<file path="src/rtl/cpu_run_controller_pkg.sv">
// ============================================================================
// Module   : cpu_run_controller_pkg
// Purpose  : Command and run-state encodings shared by the run controller.
// Revision : 1.0 - initial release
// ============================================================================
`default_nettype none

package cpu_run_controller_pkg;

    localparam logic [2:0] CMD_STOP       = 3'd0;
    localparam logic [2:0] CMD_STEP_CYCLE = 3'd1;
    localparam logic [2:0] CMD_STEP_INSTR = 3'd2;
    localparam logic [2:0] CMD_RUN        = 3'd3;
    localparam logic [2:0] CMD_RUN_N      = 3'd4;

    typedef enum logic [2:0] {
        ST_HALTED   = 3'd0,
        ST_STEP_CYC = 3'd1,
        ST_STEP_INS = 3'd2,
        ST_RUN      = 3'd3,
        ST_RUN_N    = 3'd4
    } run_state_e;

endpackage

`default_nettype wire

</file>
<file path="src/rtl/cpu_run_controller_bp_match.sv">
// ============================================================================
// Module   : bp_match
// Purpose  : PC breakpoint comparator array with lowest-index priority encode.
// Revision : 1.0 - initial release
// ============================================================================
`default_nettype none

module bp_match #(
    parameter int PC_WIDTH = 32,
    parameter int NUM_BP   = 2
) (
    input  logic [NUM_BP*PC_WIDTH-1:0] bpAddr,
    input  logic [NUM_BP-1:0]          bpEnable,
    input  logic [PC_WIDTH-1:0]        pcIn,
    output logic                       anyHit,
    output logic [2:0]                 hitIndex
);

    logic [NUM_BP-1:0] w_match;

    generate
        for (genvar gi = 0; gi < NUM_BP; gi++) begin : g_cmp
            assign w_match[gi] = bpEnable[gi] &&
                                 (bpAddr[gi*PC_WIDTH +: PC_WIDTH] == pcIn);
        end
    endgenerate

    assign anyHit = |w_match;

    // Scan downward so the lowest matching index is the last one written.
    always_comb begin
        hitIndex = 3'd0;
        for (int i = NUM_BP - 1; i >= 0; i--) begin
            if (w_match[i]) begin
                hitIndex = 3'(i);
            end
        end
    end

endmodule

`default_nettype wire

</file>
<file path="src/rtl/cpu_run_controller.sv">
// ============================================================================
// Module   : cpu_run_controller
// Purpose  : Clock-enable run controller: halt, step, run, run-N, breakpoints.
// Revision : 1.0 - initial release
// ============================================================================
`default_nettype none

module cpu_run_controller
    import cpu_run_controller_pkg::*;
#(
    parameter int PC_WIDTH    = 32,
    parameter int STATE_WIDTH = 4,
    parameter int FETCH_STATE = 0,
    parameter int CNT_WIDTH   = 16,
    parameter int NUM_BP      = 2
) (
    input  logic                       clk,
    input  logic                       rst,
    input  logic                       cmdValid,
    input  logic [2:0]                 cmd,
    input  logic [CNT_WIDTH-1:0]       runCount,
    input  logic [NUM_BP*PC_WIDTH-1:0] bpAddr,
    input  logic [NUM_BP-1:0]          bpEnable,
    input  logic [PC_WIDTH-1:0]        pcIn,
    input  logic [STATE_WIDTH-1:0]     cpuState,
    output logic                       cpuEn,
    output logic                       halted,
    output logic                       bpHit,
    output logic [2:0]                 bpIndex,
    output logic [CNT_WIDTH-1:0]       cycleCount
);

    run_state_e           state_q, state_d;
    logic [CNT_WIDTH-1:0] remain_q, remain_d;
    logic                 started_q, started_d;
    logic                 bpHit_q, bpHit_d;
    logic [2:0]           bpIndex_q, bpIndex_d;
    logic [CNT_WIDTH-1:0] cycleCount_q, cycleCount_d;

    logic       w_anyHit;
    logic [2:0] w_hitIndex;
    logic       w_atFetch;
    logic       w_bpStop;
    logic       w_stopNow;
    logic       w_stopCmd;
    logic       w_startCmd;

    bp_match #(
        .PC_WIDTH (PC_WIDTH),
        .NUM_BP   (NUM_BP)
    ) u_bp_match (
        .bpAddr   (bpAddr),
        .bpEnable (bpEnable),
        .pcIn     (pcIn),
        .anyHit   (w_anyHit),
        .hitIndex (w_hitIndex)
    );

    // The first enabled cycle after a resume never checks, so a halt at a
    // breakpoint PC does not immediately re-trigger.
    assign w_atFetch  = started_q && (cpuState == STATE_WIDTH'(FETCH_STATE));
    assign w_bpStop   = w_atFetch && w_anyHit;
    assign w_stopNow  = w_atFetch && ((state_q == ST_STEP_INS) || w_anyHit);
    assign w_stopCmd  = cmdValid && (cmd == CMD_STOP);
    assign w_startCmd = cmdValid && (cmd >= CMD_STEP_CYCLE) && (cmd <= CMD_RUN_N);

    always_ff @(posedge clk) begin
        if (rst) begin
            state_q      <= ST_HALTED;
            remain_q     <= '0;
            started_q    <= 1'b0;
            bpHit_q      <= 1'b0;
            bpIndex_q    <= 3'd0;
            cycleCount_q <= '0;
        end else begin
            state_q      <= state_d;
            remain_q     <= remain_d;
            started_q    <= started_d;
            bpHit_q      <= bpHit_d;
            bpIndex_q    <= bpIndex_d;
            cycleCount_q <= cycleCount_d;
        end
    end

    always_comb begin
        state_d      = state_q;
        remain_d     = remain_q;
        started_d    = started_q | cpuEn;
        bpHit_d      = bpHit_q;
        bpIndex_d    = bpIndex_q;
        cycleCount_d = cycleCount_q + {{(CNT_WIDTH-1){1'b0}}, cpuEn};

        if ((state_q == ST_RUN_N) && cpuEn) begin
            remain_d = remain_q - CNT_WIDTH'(1);
        end

        if (w_stopCmd) begin
            state_d = ST_HALTED;
        end else begin
            case (state_q)
                ST_HALTED: begin
                    if (w_startCmd) begin
                        started_d = 1'b0;
                        bpHit_d   = 1'b0;
                        bpIndex_d = 3'd0;
                        case (cmd)
                            CMD_STEP_CYCLE: state_d = ST_STEP_CYC;
                            CMD_STEP_INSTR: state_d = ST_STEP_INS;
                            CMD_RUN:        state_d = ST_RUN;
                            default: begin
                                state_d  = ST_RUN_N;
                                remain_d = runCount;
                            end
                        endcase
                    end
                end
                ST_STEP_CYC: begin
                    state_d = ST_HALTED;
                end
                ST_STEP_INS, ST_RUN: begin
                    if (w_stopNow) begin
                        state_d = ST_HALTED;
                    end
                end
                ST_RUN_N: begin
                    if ((remain_q == '0) || w_bpStop) begin
                        state_d = ST_HALTED;
                    end
                end
                default: begin
                    state_d = ST_HALTED;
                end
            endcase

            if ((state_q != ST_HALTED) && (state_q != ST_STEP_CYC) && w_bpStop) begin
                bpHit_d   = 1'b1;
                bpIndex_d = w_hitIndex;
            end
        end
    end

    always_comb begin
        cpuEn = 1'b0;
        if (!rst && !w_stopCmd) begin
            case (state_q)
                ST_STEP_CYC:         cpuEn = 1'b1;
                ST_STEP_INS, ST_RUN: cpuEn = !w_stopNow;
                ST_RUN_N:            cpuEn = (remain_q != '0) && !w_bpStop;
                default:             cpuEn = 1'b0;
            endcase
        end
    end

    assign halted     = (state_q == ST_HALTED);
    assign bpHit      = bpHit_q;
    assign bpIndex    = bpIndex_q;
    assign cycleCount = cycleCount_q;

endmodule

`default_nettype wire

</file>
<file path="config.mk">
export PLATFORM = ihp-sg13g2
export DESIGN_NAME = cpu_run_controller
export DESIGN_NICKNAME = d
export VERILOG_FILES = /design/src/rtl/cpu_run_controller_pkg.sv /design/src/rtl/cpu_run_controller_bp_match.sv /design/src/rtl/cpu_run_controller.sv
export SDC_FILE = /design/constraint.sdc
export NUM_CORES = 1
export LEC_CHECK = 0
export ABC_AREA = 1
export BUFFER_PORTS_ARGS = -buffer_cell sg13g2_buf_2
export CAP_MARGIN = 20
export CORE_AREA = 18 18 124 127
export DETAILED_ROUTE_END_ITERATION = 6
export DIE_AREA = 0 0 142 145
export GPL_TIMING_DRIVEN = 1
export PLACE_DENSITY = 0.82
export SKIP_CTS_REPAIR_TIMING = 1
export SLEW_MARGIN = 20
export SYNTH_ARGS = -nofsm -noshare
export SYNTH_HDL_FRONTEND = slang
export SYNTH_SLANG_ARGS = --single-unit
</file>
<file path="constraint.sdc">
create_clock -name clk -period 2.55 [get_ports clk]
set_input_delay 0.255 -clock clk [delete_from_list [all_inputs] [get_ports clk]]
set_output_delay 0.255 -clock clk [all_outputs]
set_load 0.1 [all_outputs]
</file>
==> results of run 1 <==
==> worst max-delay path, cell delays in order <==
cell             delay (ns)
sg13g2_buf_2           0.06
sg13g2_nor2b_1         0.14
sg13g2_nor2_1          0.06
sg13g2_nand2_1         0.04
sg13g2_nor2_1          0.03
sg13g2_nand2_1         0.03
sg13g2_nor2_1          0.04
sg13g2_nand3_1         0.07
sg13g2_nand2_2         0.06
sg13g2_nand2_2         0.04
sg13g2_nand2_2         0.07
sg13g2_nand2_2         0.04
sg13g2_nand4_1         0.18
sg13g2_nor3_2          0.17
sg13g2_nand4_1         0.22
sg13g2_nor3_2          0.18
sg13g2_nand4_1         0.21
sg13g2_nor3_2          0.19
sg13g2_nand2_2         0.09
sg13g2_nand2b_2        0.04
sg13g2_nor2b_2         0.09
==> registers in the layout, indices dropped and copies added (netlist names) <==
register	cells
started_q	1
cycleCount	16
bpIndex	1
remain_q	16
state_q	3
bpHit	1
==> synthesized netlist by cell type, drive strengths merged <==
library cell and number:
nand2 82, xnor2 19, nand3 10, buf 8, nand2b 12, a21oi 25, dfrbpq 38, o21ai 31
inv 71, nand4 5, tielo 1, xor2 9, nor3 24, and3 2, tiehi 1, nor2 120
nor2b 19, nor4 3, and2 2
==> where the power goes <==
part           internal [mW]  total (mW)  switching [mW]
Clock                  0.132       0.265           0.133
Sequential             0.859       0.882          0.0223
Combinational          0.145       0.359           0.214
Total                   1.14        1.51           0.370
==> layout make-up <==
cell class | count | area, um^2
Clock buffer | 9 | 130.6
Clock inverter | 2 | 10.89
Fill cell | 642 | 3908
Inverter | 71 | 422.8
Multi-Input combinational cell | 363 | 3204
Sequential cell | 38 | 1862
Tie cell | 40 | 290.3
Timing Repair Buffer | 150 | 1348
==> how the worst min path moves through the flow <==
stage / startpoint / end / slack (ns) / depth (start not counted)
2_1_floorplan: remain_q[11] / remain_q[11] / 0.27 / 2
3_3_place_gp: remain_q[11] / remain_q[11] / 0.29 / 2
3_5_place_dp: remain_q[11] / remain_q[11] / 0.29 / 2
4_1_cts: rst / cycleCount[6] / 0.20 / 2
5_1_grt: rst / cycleCount[6] / 0.20 / 2
6_report: rst / cycleCount[6] / 0.22 / 2
==> layer usage <==
layer	global-route usage, %	vias up	part of all wire [%]
Metal1	-	1858	-
Metal2	22.98	1451	53
Metal3	13.90	88	43
Metal4	0	0	3.6
Metal5	0	-	0
==> metrics by stage <==
| stage | setup slack, ns | util, % | hold slack [ns] |
|---|---|---|---|
| after floorplan | 0.2507 | - | 0.2744 |
| after global placement | 0.2171 | 63.77 | 0.2876 |
| after detailed placement | 0.1464 | 63.77 | 0.2934 |
| after CTS | 0.3795 | 65.03 | 0.2044 |
| after global routing | 0.1127 | 65.03 | 0.1977 |
| final | 0.3428 | 65.03 | 0.2165 |
==> placed cells by master (no fill, tap or decap) <==
cell / count
sg13g2_buf_2: 143
sg13g2_nor2_1: 113
sg13g2_nand2_1: 75
sg13g2_inv_1: 59
sg13g2_dfrbpq_1: 38
sg13g2_tiehi: 38
sg13g2_o21ai_1: 31
sg13g2_a21oi_1: 24
sg13g2_nor3_1: 20
sg13g2_xnor2_1: 19
sg13g2_nor2b_1: 17
sg13g2_inv_2: 11
sg13g2_nand3_1: 10
sg13g2_nand2b_1: 10
sg13g2_xor2_1: 9
sg13g2_buf_4: 9
sg13g2_nor2_2: 7
sg13g2_nand2_2: 7
sg13g2_buf_1: 7
sg13g2_nand4_1: 5
sg13g2_nor3_2: 4
sg13g2_inv_4: 3
sg13g2_nor4_1: 3
sg13g2_and3_1: 2
sg13g2_nand2b_2: 2
sg13g2_nor2b_2: 2
sg13g2_and2_1: 2
sg13g2_tielo: 2
sg13g2_a21oi_2: 1
==> kinds of logic (layout without fill, tap and decap cells) <==
group           Yosys count  count (layout)
simple gates            279             279
buf+inv                  79             232
compound gates           56              56
flops                    38              38
xor+xnor                 28              28
other cells               2              40
==> flow_summary.json, run 1 <==
{
  "number_of_clock_sinks": 38,
  "path_clk_slew_ns": 0.04,
  "clk_latency_ns": 0.22,
  "postRouteWirelength_um": 13820,
  "synth_compound_area_share_pct": 9.233,
  "cts_made_buffers": 9,
  "synth_seq_area_share_pct": 33.47,
  "clock_path_buffers": 2,
  "grt_pass1_wl_um": 20910,
  "irDropWorstVdd_mv": 4.349,
  "synth-warning-count": 1,
  "post_synth_instance_area_um2": 5561,
  "wl_metal3_um": 5993,
  "timing_hold_violations_final": 0,
  "dp.final_hpwl_um": 12390,
  "worst-setup-path-type": "in -> reg",
  "floorplan.initialDensity_pct": 49.76,
  "drt-metal2-wl_um": 7337,
  "finish.cell_count_without_fillers": 673,
  "rr_startpoint": "state_q[2]",
  "gp_congestion": 0.5251,
  "numPlacedInstances": 662,
  "crit_path_end": "cycleCount[15]",
  "syn_inst": 482,
  "grt_setup_unrepaired": "no",
  "worst-endpoint-arrival_ns": 2.31,
  "diodes": 0,
  "detail_route.iter0.violations": 234,
  "grt_overflow_total": 0,
  "fp.coreArea_um2": 11180,
  "clockRootBuffer": "sg13g2_buf_4",
  "drv_slew": 0,
  "synthDominantCellAreaShare_pct": 33.47,
  "combinational_family_with_the_most_area_after_synthesis": "simple AND/OR/NAND/NOR gates",
  "vias_per_cell": 5.048,
  "reg2regPathDepth": 15,
  "floorplan.die.height_um": 145,
  "n_tap_cell": 0,
  "synth_largest_area_cell": "sg13g2_dfrbpq_1",
  "cp.required_ns": 2.65,
  "total_power_mw": 1.505,
  "final_layout_size_suffix_gt1_share_pct": 28.08,
  "vias_in_the_first_global_route": 3333,
  "max-cap-violations": 0,
  "avgSynthCellArea_um2": 11.54,
  "min_path_type": "in -> reg",
  "critPathMaxFanout": 4,
  "post_detailed_route_count_of_antenna_violating_nets": 0,
  "achievable-frequency_ghz": 0.4531,
  "min_period_over_period_pct": 86.56,
  "core.rowCount": 28,
  "synth_simple_gate_area_share_pct": 41.08,
  "post_synth_xor_area_fraction_pct": 7.308,
  "post_layout_min_period_ns": 2.207,
  "detailed_place.area_um2": 7127,
  "tightest_slew_ns": 0.2223,
  "clock_tree_from_tritoncts": "done",
  "end_kind": "register",
  "grt_use_total_pct": 8.994,
  "htreeDepth": 3,
  "layout.nets": 797,
  "via_count": 3397,
  "metal4_wirelength_um": 492,
  "reg2reg_to": "cycleCount[15]",
  "num_io_pins": 146,
  "fanout_violations": 0,
  "largest_net_degree_at_the_start_of_global_routing": 9,
  "yosysUniqueCellTypes": 27,
  "power.leakage_nw": 273.2,
  "pwr_density_cell_nw_per_um2": 207.1,
  "routedWlPerCell_um": 20.54,
  "outcome": "finished clean",
  "slew-limit-headroom_pct": 91.13,
  "synth.ff_latch_count": 38,
  "finalClockSkew_ns": 0.006541,
  "antenna_found_initial": 0,
  "design.die.area_um2": 20590,
  "die_x_um": 142,
  "area_growth_syn_to_layout_pct": 30.70,
  "router_iterations_before_antenna_repair": 4,
  "port-buffer-count": 143,
  "timing.final.setup_violations": 0,
  "final_area_um2": 7268,
  "ys_top_cells_by_area": "sg13g2_dfrbpq_1 33%, sg13g2_nor2_1 15%, sg13g2_nand2_1 9.8%",
  "setup.worst_path.start_class": "input pin",
  "setup-tns-final_ns": 0,
  "route.detailed.drc": 0,
  "reg2reg_setup_slack_ns": 0.38,
  "crit_path_from": "bpAddr[23]",
  "synthMuxAreaShare_pct": 0
}
No activity file was read; power rests on OpenSTA's default activity.
==> run 2, diff against run 1 <==
--- a/config.mk
+++ b/config.mk
@@ -14,6 +14,7 @@
 export GPL_TIMING_DRIVEN = 1
 export PLACE_DENSITY = 0.82
 export SKIP_CTS_REPAIR_TIMING = 1
+export SKIP_LAST_GASP = 1
 export SLEW_MARGIN = 20
 export SYNTH_ARGS = -nofsm -noshare
 export SYNTH_HDL_FRONTEND = slang
==> constraint.sdc (replaced) <==
create_clock -name clk -period 2.55 [get_ports clk]
set_input_delay 0.765 -clock clk [delete_from_list [all_inputs] [get_ports clk]]
set_output_delay 0.765 -clock clk [all_outputs]
set_load 0.1 [all_outputs]
==> flow_summary.json, run 2 (same netlist as run 1, synthesis figures left out) <==
{
  "pwr_density_cell_nw_per_um2": 197.9,
  "post_detailed_route_count_of_antenna_violating_nets": 0,
  "floorplan.initialDensity_pct": 49.76,
  "layout.nets": 823,
  "floorplan.die.height_um": 145,
  "path_clk_slew_ns": 0.04,
  "number_of_clock_sinks": 38,
  "setup.worst_path.start_class": "input pin",
  "critPathMaxFanout": 3,
  "cellInternalPower_mw": 1.187,
  "detail_route.iter0.violations": 271,
  "max-cap-violations": 0,
  "crit_path_from": "pcIn[8]",
  "timing_hold_violations_final": 0,
  "design.die.area_um2": 20590,
  "slew-limit-headroom_pct": 91.05,
  "clock_tree_from_tritoncts": "done",
  "clock_network_power_share_pct": 16.8,
  "clock_path_buffers": 2,
  "switching_power_mw": 0.4012,
  "fp.coreArea_um2": 11180,
  "n_tap_cell": 0,
  "gate_power_share_pct": 27.7,
  "worst-setup-path-type": "in -> out",
  "cts_made_buffers": 9,
  "grt_use_total_pct": 9.237,
  "router_iterations_before_antenna_repair": 5,
  "grt_setup_unrepaired": "yes",
  "area_growth_syn_to_layout_pct": 44.31,
  "htreeDepth": 3,
  "utilization_pct": 71.80,
  "metal4_wirelength_um": 728,
  "grt_overflow_total": 0,
  "gp_congestion": 0.5292,
  "via_count": 3643,
  "port-buffer-count": 143,
  "route.detailed.drc": 0,
  "rr_startpoint": "state_q[2]",
  "mostFrequentLayoutCells": "130 x sg13g2_buf_2, 69 x sg13g2_nor2_1, 58 x sg13g2_nand2_1",
  "tightest_slew_ns": 0.2244,
  "die_x_um": 142,
  "count_of_cells_along_the_worst_hold_path": 2,
  "antenna_found_initial": 0,
  "grt_pass1_wl_um": 21590,
  "vias_per_cell": 5.212,
  "clockRootBuffer": "sg13g2_buf_4",
  "diodes": 0,
  "outcome": "finished clean",
  "largest_net_degree_at_the_start_of_global_routing": 9,
  "timing.final.setup_violations": 0,
  "power.leakage_nw": 245.1,
  "achievable-frequency_ghz": 0.3943,
  "cp.required_ns": 1.79,
  "reg2regPathDepth": 16,
  "worst-endpoint-arrival_ns": 1.77,
  "seqPwrFrac_pct": 55.5,
  "irDropWorstVdd_mv": 4.793,
  "post_layout_min_period_ns": 2.536,
  "highest_layer": "Metal5",
  "final_layout_size_suffix_gt1_share_pct": 39.63,
  "min_path_type": "reg -> reg",
  "core.rowCount": 28,
  "power.share.switching_pct": 25.26,
  "holdCritStartpoint": "remain_q[13]",
  "dp.final_hpwl_um": 12450,
  "wl_metal3_um": 6036,
  "routedWlPerCell_um": 21.78,
  "num_io_pins": 146,
  "clk_latency_ns": 0.22,
  "finalClockSkew_ns": 0.006384,
  "drv_slew": 0,
  "fanout_violations": 0,
  "end_kind": "output pin",
  "min_period_over_period_pct": 99.45,
  "drt-metal2-wl_um": 8429,
  "setup-tns-final_ns": 0,
  "postRouteWirelength_um": 15230,
  "total_power_mw": 1.588,
  "vias_in_the_first_global_route": 3424,
  "layout_commonest_cell": "sg13g2_buf_2"
}
-- run 2: worst max-delay path, cell delays in order --
cell	delay, ns
sg13g2_buf_2	0.06
sg13g2_inv_2	0.04
sg13g2_nand2_1	0.04
sg13g2_nand3_1	0.11
sg13g2_nor2_1	0.10
sg13g2_nand2_2	0.07
sg13g2_nor2_2	0.05
sg13g2_nand3_1	0.12
sg13g2_nand2_2	0.05
sg13g2_nand2_2	0.05
sg13g2_nand2_2	0.05
sg13g2_a21oi_2	0.08
sg13g2_buf_8	0.09
sg13g2_buf_16	0.08
-- run 2: final cells by class --
type	count	area, um^2
timing repair buffer	176	1785
tie	40	290.3
sequential	38	1862
fill	574	3152
clock inverter	2	10.89
clock buffer	9	130.6
multi-input combinational	363	3487
inverter	71	459.0
-- run 2: metal layers --
layer   GRT usage (%)  up-vias
Metal5              0        -
Metal1              -     1913
Metal3          13.75      140
Metal4              0        2
Metal2          24.28     1588
-- run 2: worst paths after layout --
| check | to | slack [ns] |
|---|---|---|
| worst max-delay path | cpuEn | 0.01 |
| worst min-delay path | remain_q[13] | 0.30 |
| worst max register to register | cycleCount[14] | 0.56 |
| worst min register to register | remain_q[13] | 0.30 |
-- run 2: through the flow --
stage          instances  setup WS [ns]  instance area (um^2)  hold slack (ns)
2_1_floorplan        520        -0.2230                  5866           0.2744
3_3_place_gp         681        0.01087                  7330           0.2856
3_5_place_dp         681        -0.1204                  7330           0.2957
4_1_cts              692        0.01430                  7472           0.3071
5_1_grt              699       -0.08310                  8025           0.3257
6_report             699        0.01394                  8025           0.3034
-- run 2: power groups by stage --
| stage | clock (mW) | combinational (mW) | sequential, mW |
|---|---|---|---|
| 2_1_floorplan | 0 | 0.221 | 0.897 |
| 3_3_place_gp | 0 | 0.370 | 0.890 |
| 3_5_place_dp | 0 | 0.378 | 0.892 |
| 4_1_cts | 0.271 | 0.379 | 0.882 |
| 5_1_grt | 0.298 | 0.478 | 0.885 |
| 6_report | 0.267 | 0.440 | 0.881 |
==> run 3, diff against run 2 <==
--- a/config.mk
+++ b/config.mk
@@ -5,14 +5,14 @@
 export SDC_FILE = /design/constraint.sdc
 export NUM_CORES = 1
 export LEC_CHECK = 0
-export ABC_AREA = 1
 export BUFFER_PORTS_ARGS = -buffer_cell sg13g2_buf_2
 export CAP_MARGIN = 20
-export CORE_AREA = 18 18 124 127
+export CORE_AREA = 18 18 121 124
 export DETAILED_ROUTE_END_ITERATION = 6
-export DIE_AREA = 0 0 142 145
+export DIE_AREA = 0 0 139 142
 export GPL_TIMING_DRIVEN = 1
-export PLACE_DENSITY = 0.82
+export PLACE_DENSITY = 0.81
+export SETUP_SLACK_MARGIN = 0.2
 export SKIP_CTS_REPAIR_TIMING = 1
 export SKIP_LAST_GASP = 1
 export SLEW_MARGIN = 20
==> flow_summary.json, run 3 <==
{
  "min_period_over_period_pct": 100.5,
  "avgSynthCellArea_um2": 15.14,
  "cp_cell_sequence": "buf_2, xor2_1, nor4_2, nand4_1, nor3_2, nor4_2, nor2_2, buf_8, inv_16, buf_16",
  "synthDominantCellAreaShare_pct": 36.70,
  "die_x_um": 139,
  "post_synth_xor_area_fraction_pct": 23.18,
  "setup.worst_path.start_class": "input pin",
  "largest_net_degree_at_the_start_of_global_routing": 9,
  "clk_latency_ns": 0.23,
  "port-buffer-count": 143,
  "cpMostUsedCell": "sg13g2_nor4_2",
  "vias_per_cell": 5.508,
  "cellInternalPower_mw": 1.065,
  "synth_largest_area_cell": "sg13g2_dfrbpq_1",
  "post_layout_min_period_ns": 2.564,
  "cp.required_ns": 1.79,
  "antenna_found_initial": 0,
  "detailed_place.area_um2": 6822,
  "number_of_clock_sinks": 38,
  "fp.coreArea_um2": 10480,
  "post_detailed_route_count_of_antenna_violating_nets": 0,
  "detail_route.iter0.violations": 142,
  "gr-max-usage-layer": "Metal2",
  "timing.final.setup_violations": 1,
  "achievable-frequency_ghz": 0.3900,
  "final_critical_path_setup_slack_ns": -0.01401,
  "clock_tree_from_tritoncts": "done",
  "layout.nets": 663,
  "synth-warning-count": 1,
  "grt_overflow_total": 0,
  "vias_in_the_first_global_route": 3071,
  "final_layout_size_suffix_gt1_share_pct": 31.17,
  "yosysUniqueCellTypes": 30,
  "clockRootBuffer": "sg13g2_buf_4",
  "design.die.area_um2": 19740,
  "synth_compound_area_share_pct": 10.55,
  "synth_seq_area_share_pct": 36.70,
  "synth_commonest_cells": "43 x sg13g2_xor2_1, 38 x sg13g2_dfrbpq_1, 38 x sg13g2_xnor2_1",
  "dp_slack_ns": -0.06154,
  "dp.final_hpwl_um": 11420,
  "grt_use_total_pct": 9.210,
  "final_area_um2": 7118,
  "route.detailed.drc": 0,
  "worst-setup-path-type": "in -> out",
  "fanout_violations": 0,
  "gp_congestion": 0.6391,
  "cts_made_buffers": 9,
  "metal4_usage_pct": 0.04857,
  "clock_path_buffers": 2,
  "global_route.usage.metal2_pct": 24.04,
  "post_synth_instance_area_um2": 5073,
  "router_iterations_before_antenna_repair": 4,
  "grt_pass1_wl_um": 20290,
  "finish.cell_count_without_fillers": 539,
  "gate_power_share_pct": 17.3,
  "path_clk_slew_ns": 0.04,
  "ys_top_cells_by_area": "sg13g2_dfrbpq_1 37%, sg13g2_xor2_1 12%, sg13g2_xnor2_1 11%",
  "floorplan.initialDensity_pct": 48.39,
  "power.share.switching_pct": 19.17,
  "via_count": 2969,
  "pwr_density_cell_nw_per_um2": 185.1,
  "drv_slew": 0,
  "critPathMaxFanout": 2,
  "numPlacedInstances": 527,
  "combinational_family_with_the_most_area_after_synthesis": "simple AND/OR/NAND/NOR gates",
  "critPathMaxStageDelay_ns": 0.20,
  "synth.ff_latch_count": 38,
  "synth_simple_gate_area_share_pct": 25.54,
  "grt_use_metal3_pct": 14.12,
  "worst_path_max_delay_cell": "sg13g2_nand4_1",
  "worstPathBufferInverterCount": 4,
  "seqPwrFrac_pct": 62.5,
  "synthMuxAreaShare_pct": 0,
  "most_repeated_cell_in_the_gate_level_netlist_after_synthesis": "sg13g2_xor2_1",
  "routedWlPerCell_um": 24.93,
  "htreeDepth": 3,
  "cp_top_family": "simple AND/OR/NAND/NOR gates",
  "clock_network_power_share_pct": 20.2,
  "diodes": 0,
  "syn_inst": 335,
  "max-cap-violations": 0,
  "postRouteWirelength_um": 13440,
  "irDropWorstVdd_mv": 2.593,
  "failed_checks": "setup timing",
  "layout_commonest_cell": "sg13g2_buf_2",
  "num_io_pins": 146,
  "timing_hold_violations_final": 0,
  "ys.flop_type": "sg13g2_dfrbpq_1",
  "switching_power_mw": 0.2525,
  "finalClockSkew_ns": 0.003647,
  "min_path_type": "reg -> reg",
  "n_tap_cell": 0,
  "finalHoldWorstSlack_ns": 0.2998,
  "end_kind": "output pin",
  "grt_setup_unrepaired": "yes",
  "core.rowCount": 27,
  "worst-endpoint-arrival_ns": 1.80,
  "outcome": "finished, violations left",
  "area_growth_syn_to_layout_pct": 40.31,
  "power.leakage_nw": 255.1,
  "tightest_slew_ns": 0.4360,
  "floorplan.die.height_um": 142,
  "mostFrequentLayoutCells": "138 x sg13g2_buf_2, 43 x sg13g2_xor2_1, 38 x sg13g2_xnor2_1, 38 x sg13g2_dfrbpq_1, 38 x sg13g2_tiehi",
  "slew-limit-headroom_pct": 82.61
}
## run 3: changes by cell type in the layout (fill, tap and decap cells not counted), sizes merged, moves of 8 or more
cell | before | now
inv | 73 | 15
nand2 | 82 | 7
nand2b | 12 | 2
nand3 | 10 | 18
nand4 | 5 | 26
nor2 | 120 | 19
nor2b | 19 | 4
nor3 | 24 | 8
nor4 | 3 | 14
or3 | 0 | 12
xnor2 | 19 | 38
xor2 | 9 | 43
## run 3: worst register-to-register path: stages (launching register included)
cell	delay, ns
sg13g2_dfrbpq_1	0.20
sg13g2_or4_1	0.25
sg13g2_nor4_2	0.30
sg13g2_nand3b_1	0.16
sg13g2_a22oi_1	0.18
sg13g2_nor4_2	0.10
sg13g2_buf_1	0.08
sg13g2_buf_1	0.10
sg13g2_buf_1	0.16
sg13g2_buf_1	0.15
sg13g2_nand3_1	0.08
sg13g2_xnor2_1	0.10
sg13g2_a21oi_1	0.08
## run 3: power by group through the flow
stage / Combinational [mW] / Clock (mW) / Sequential [mW]
2_1_floorplan: 0.111 / 0 / 0.834
3_3_place_gp: 0.209 / 0 / 0.833
3_5_place_dp: 0.214 / 0 / 0.833
4_1_cts: 0.215 / 0.273 / 0.823
5_1_grt: 0.248 / 0.295 / 0.823
6_report: 0.228 / 0.266 / 0.823
## run 3: final cells by class
type,instances,area (um^2)
Inverter,13,99.79
Tie cell,40,290.3
Sequential cell,38,1862
Timing Repair Buffer,170,1633
Clock inverter,2,10.89
Clock buffer,9,130.6
Multi-Input combinational cell,267,3092
Fill cell,530,3366
## run 3: cell families after synthesis
| kind of cell | count (synthesis) |
|---|---|
| other cells | 2 |
| compound gates | 58 |
| xor+xnor | 81 |
| flops | 38 |
| simple gates | 128 |
| buf+inv | 28 |
## run 3: metal layers
metal / routed length, um / part of all wire (%) / vias to the layer above
Metal5: 0 / 0 / -
Metal2: 7177 / 53 / 1327
Metal3: 5917 / 44 / 61
Metal1: - / - / 1581
Metal4: 343 / 2.6 / 0
## run 3: path summary, 6_finish.rpt
| path | from | endpoint | slack [ns] | depth (start not counted) |
|---|---|---|---|---|
| max | pcIn[8] | cpuEn | -0.01 | 10 |
| min reg2reg | started_q | started_q | 0.30 | 2 |
| max reg2reg | remain_q[1] | remain_q[10] | 0.50 | 12 |
| min | started_q | started_q | 0.30 | 2 |
## run 3: per-stage QoR
step | power [mW] | TNS [ns] | util [%]
6_report | 1.317 | -0.01401 | 67.90
4_1_cts | 1.310 | -0.06645 | 66.42
2_1_floorplan | 0.9455 | 0 | -
3_3_place_gp | 1.041 | -0.03567 | 65.07
5_1_grt | 1.366 | -0.09147 | 67.90
3_5_place_dp | 1.047 | -0.06154 | 65.07
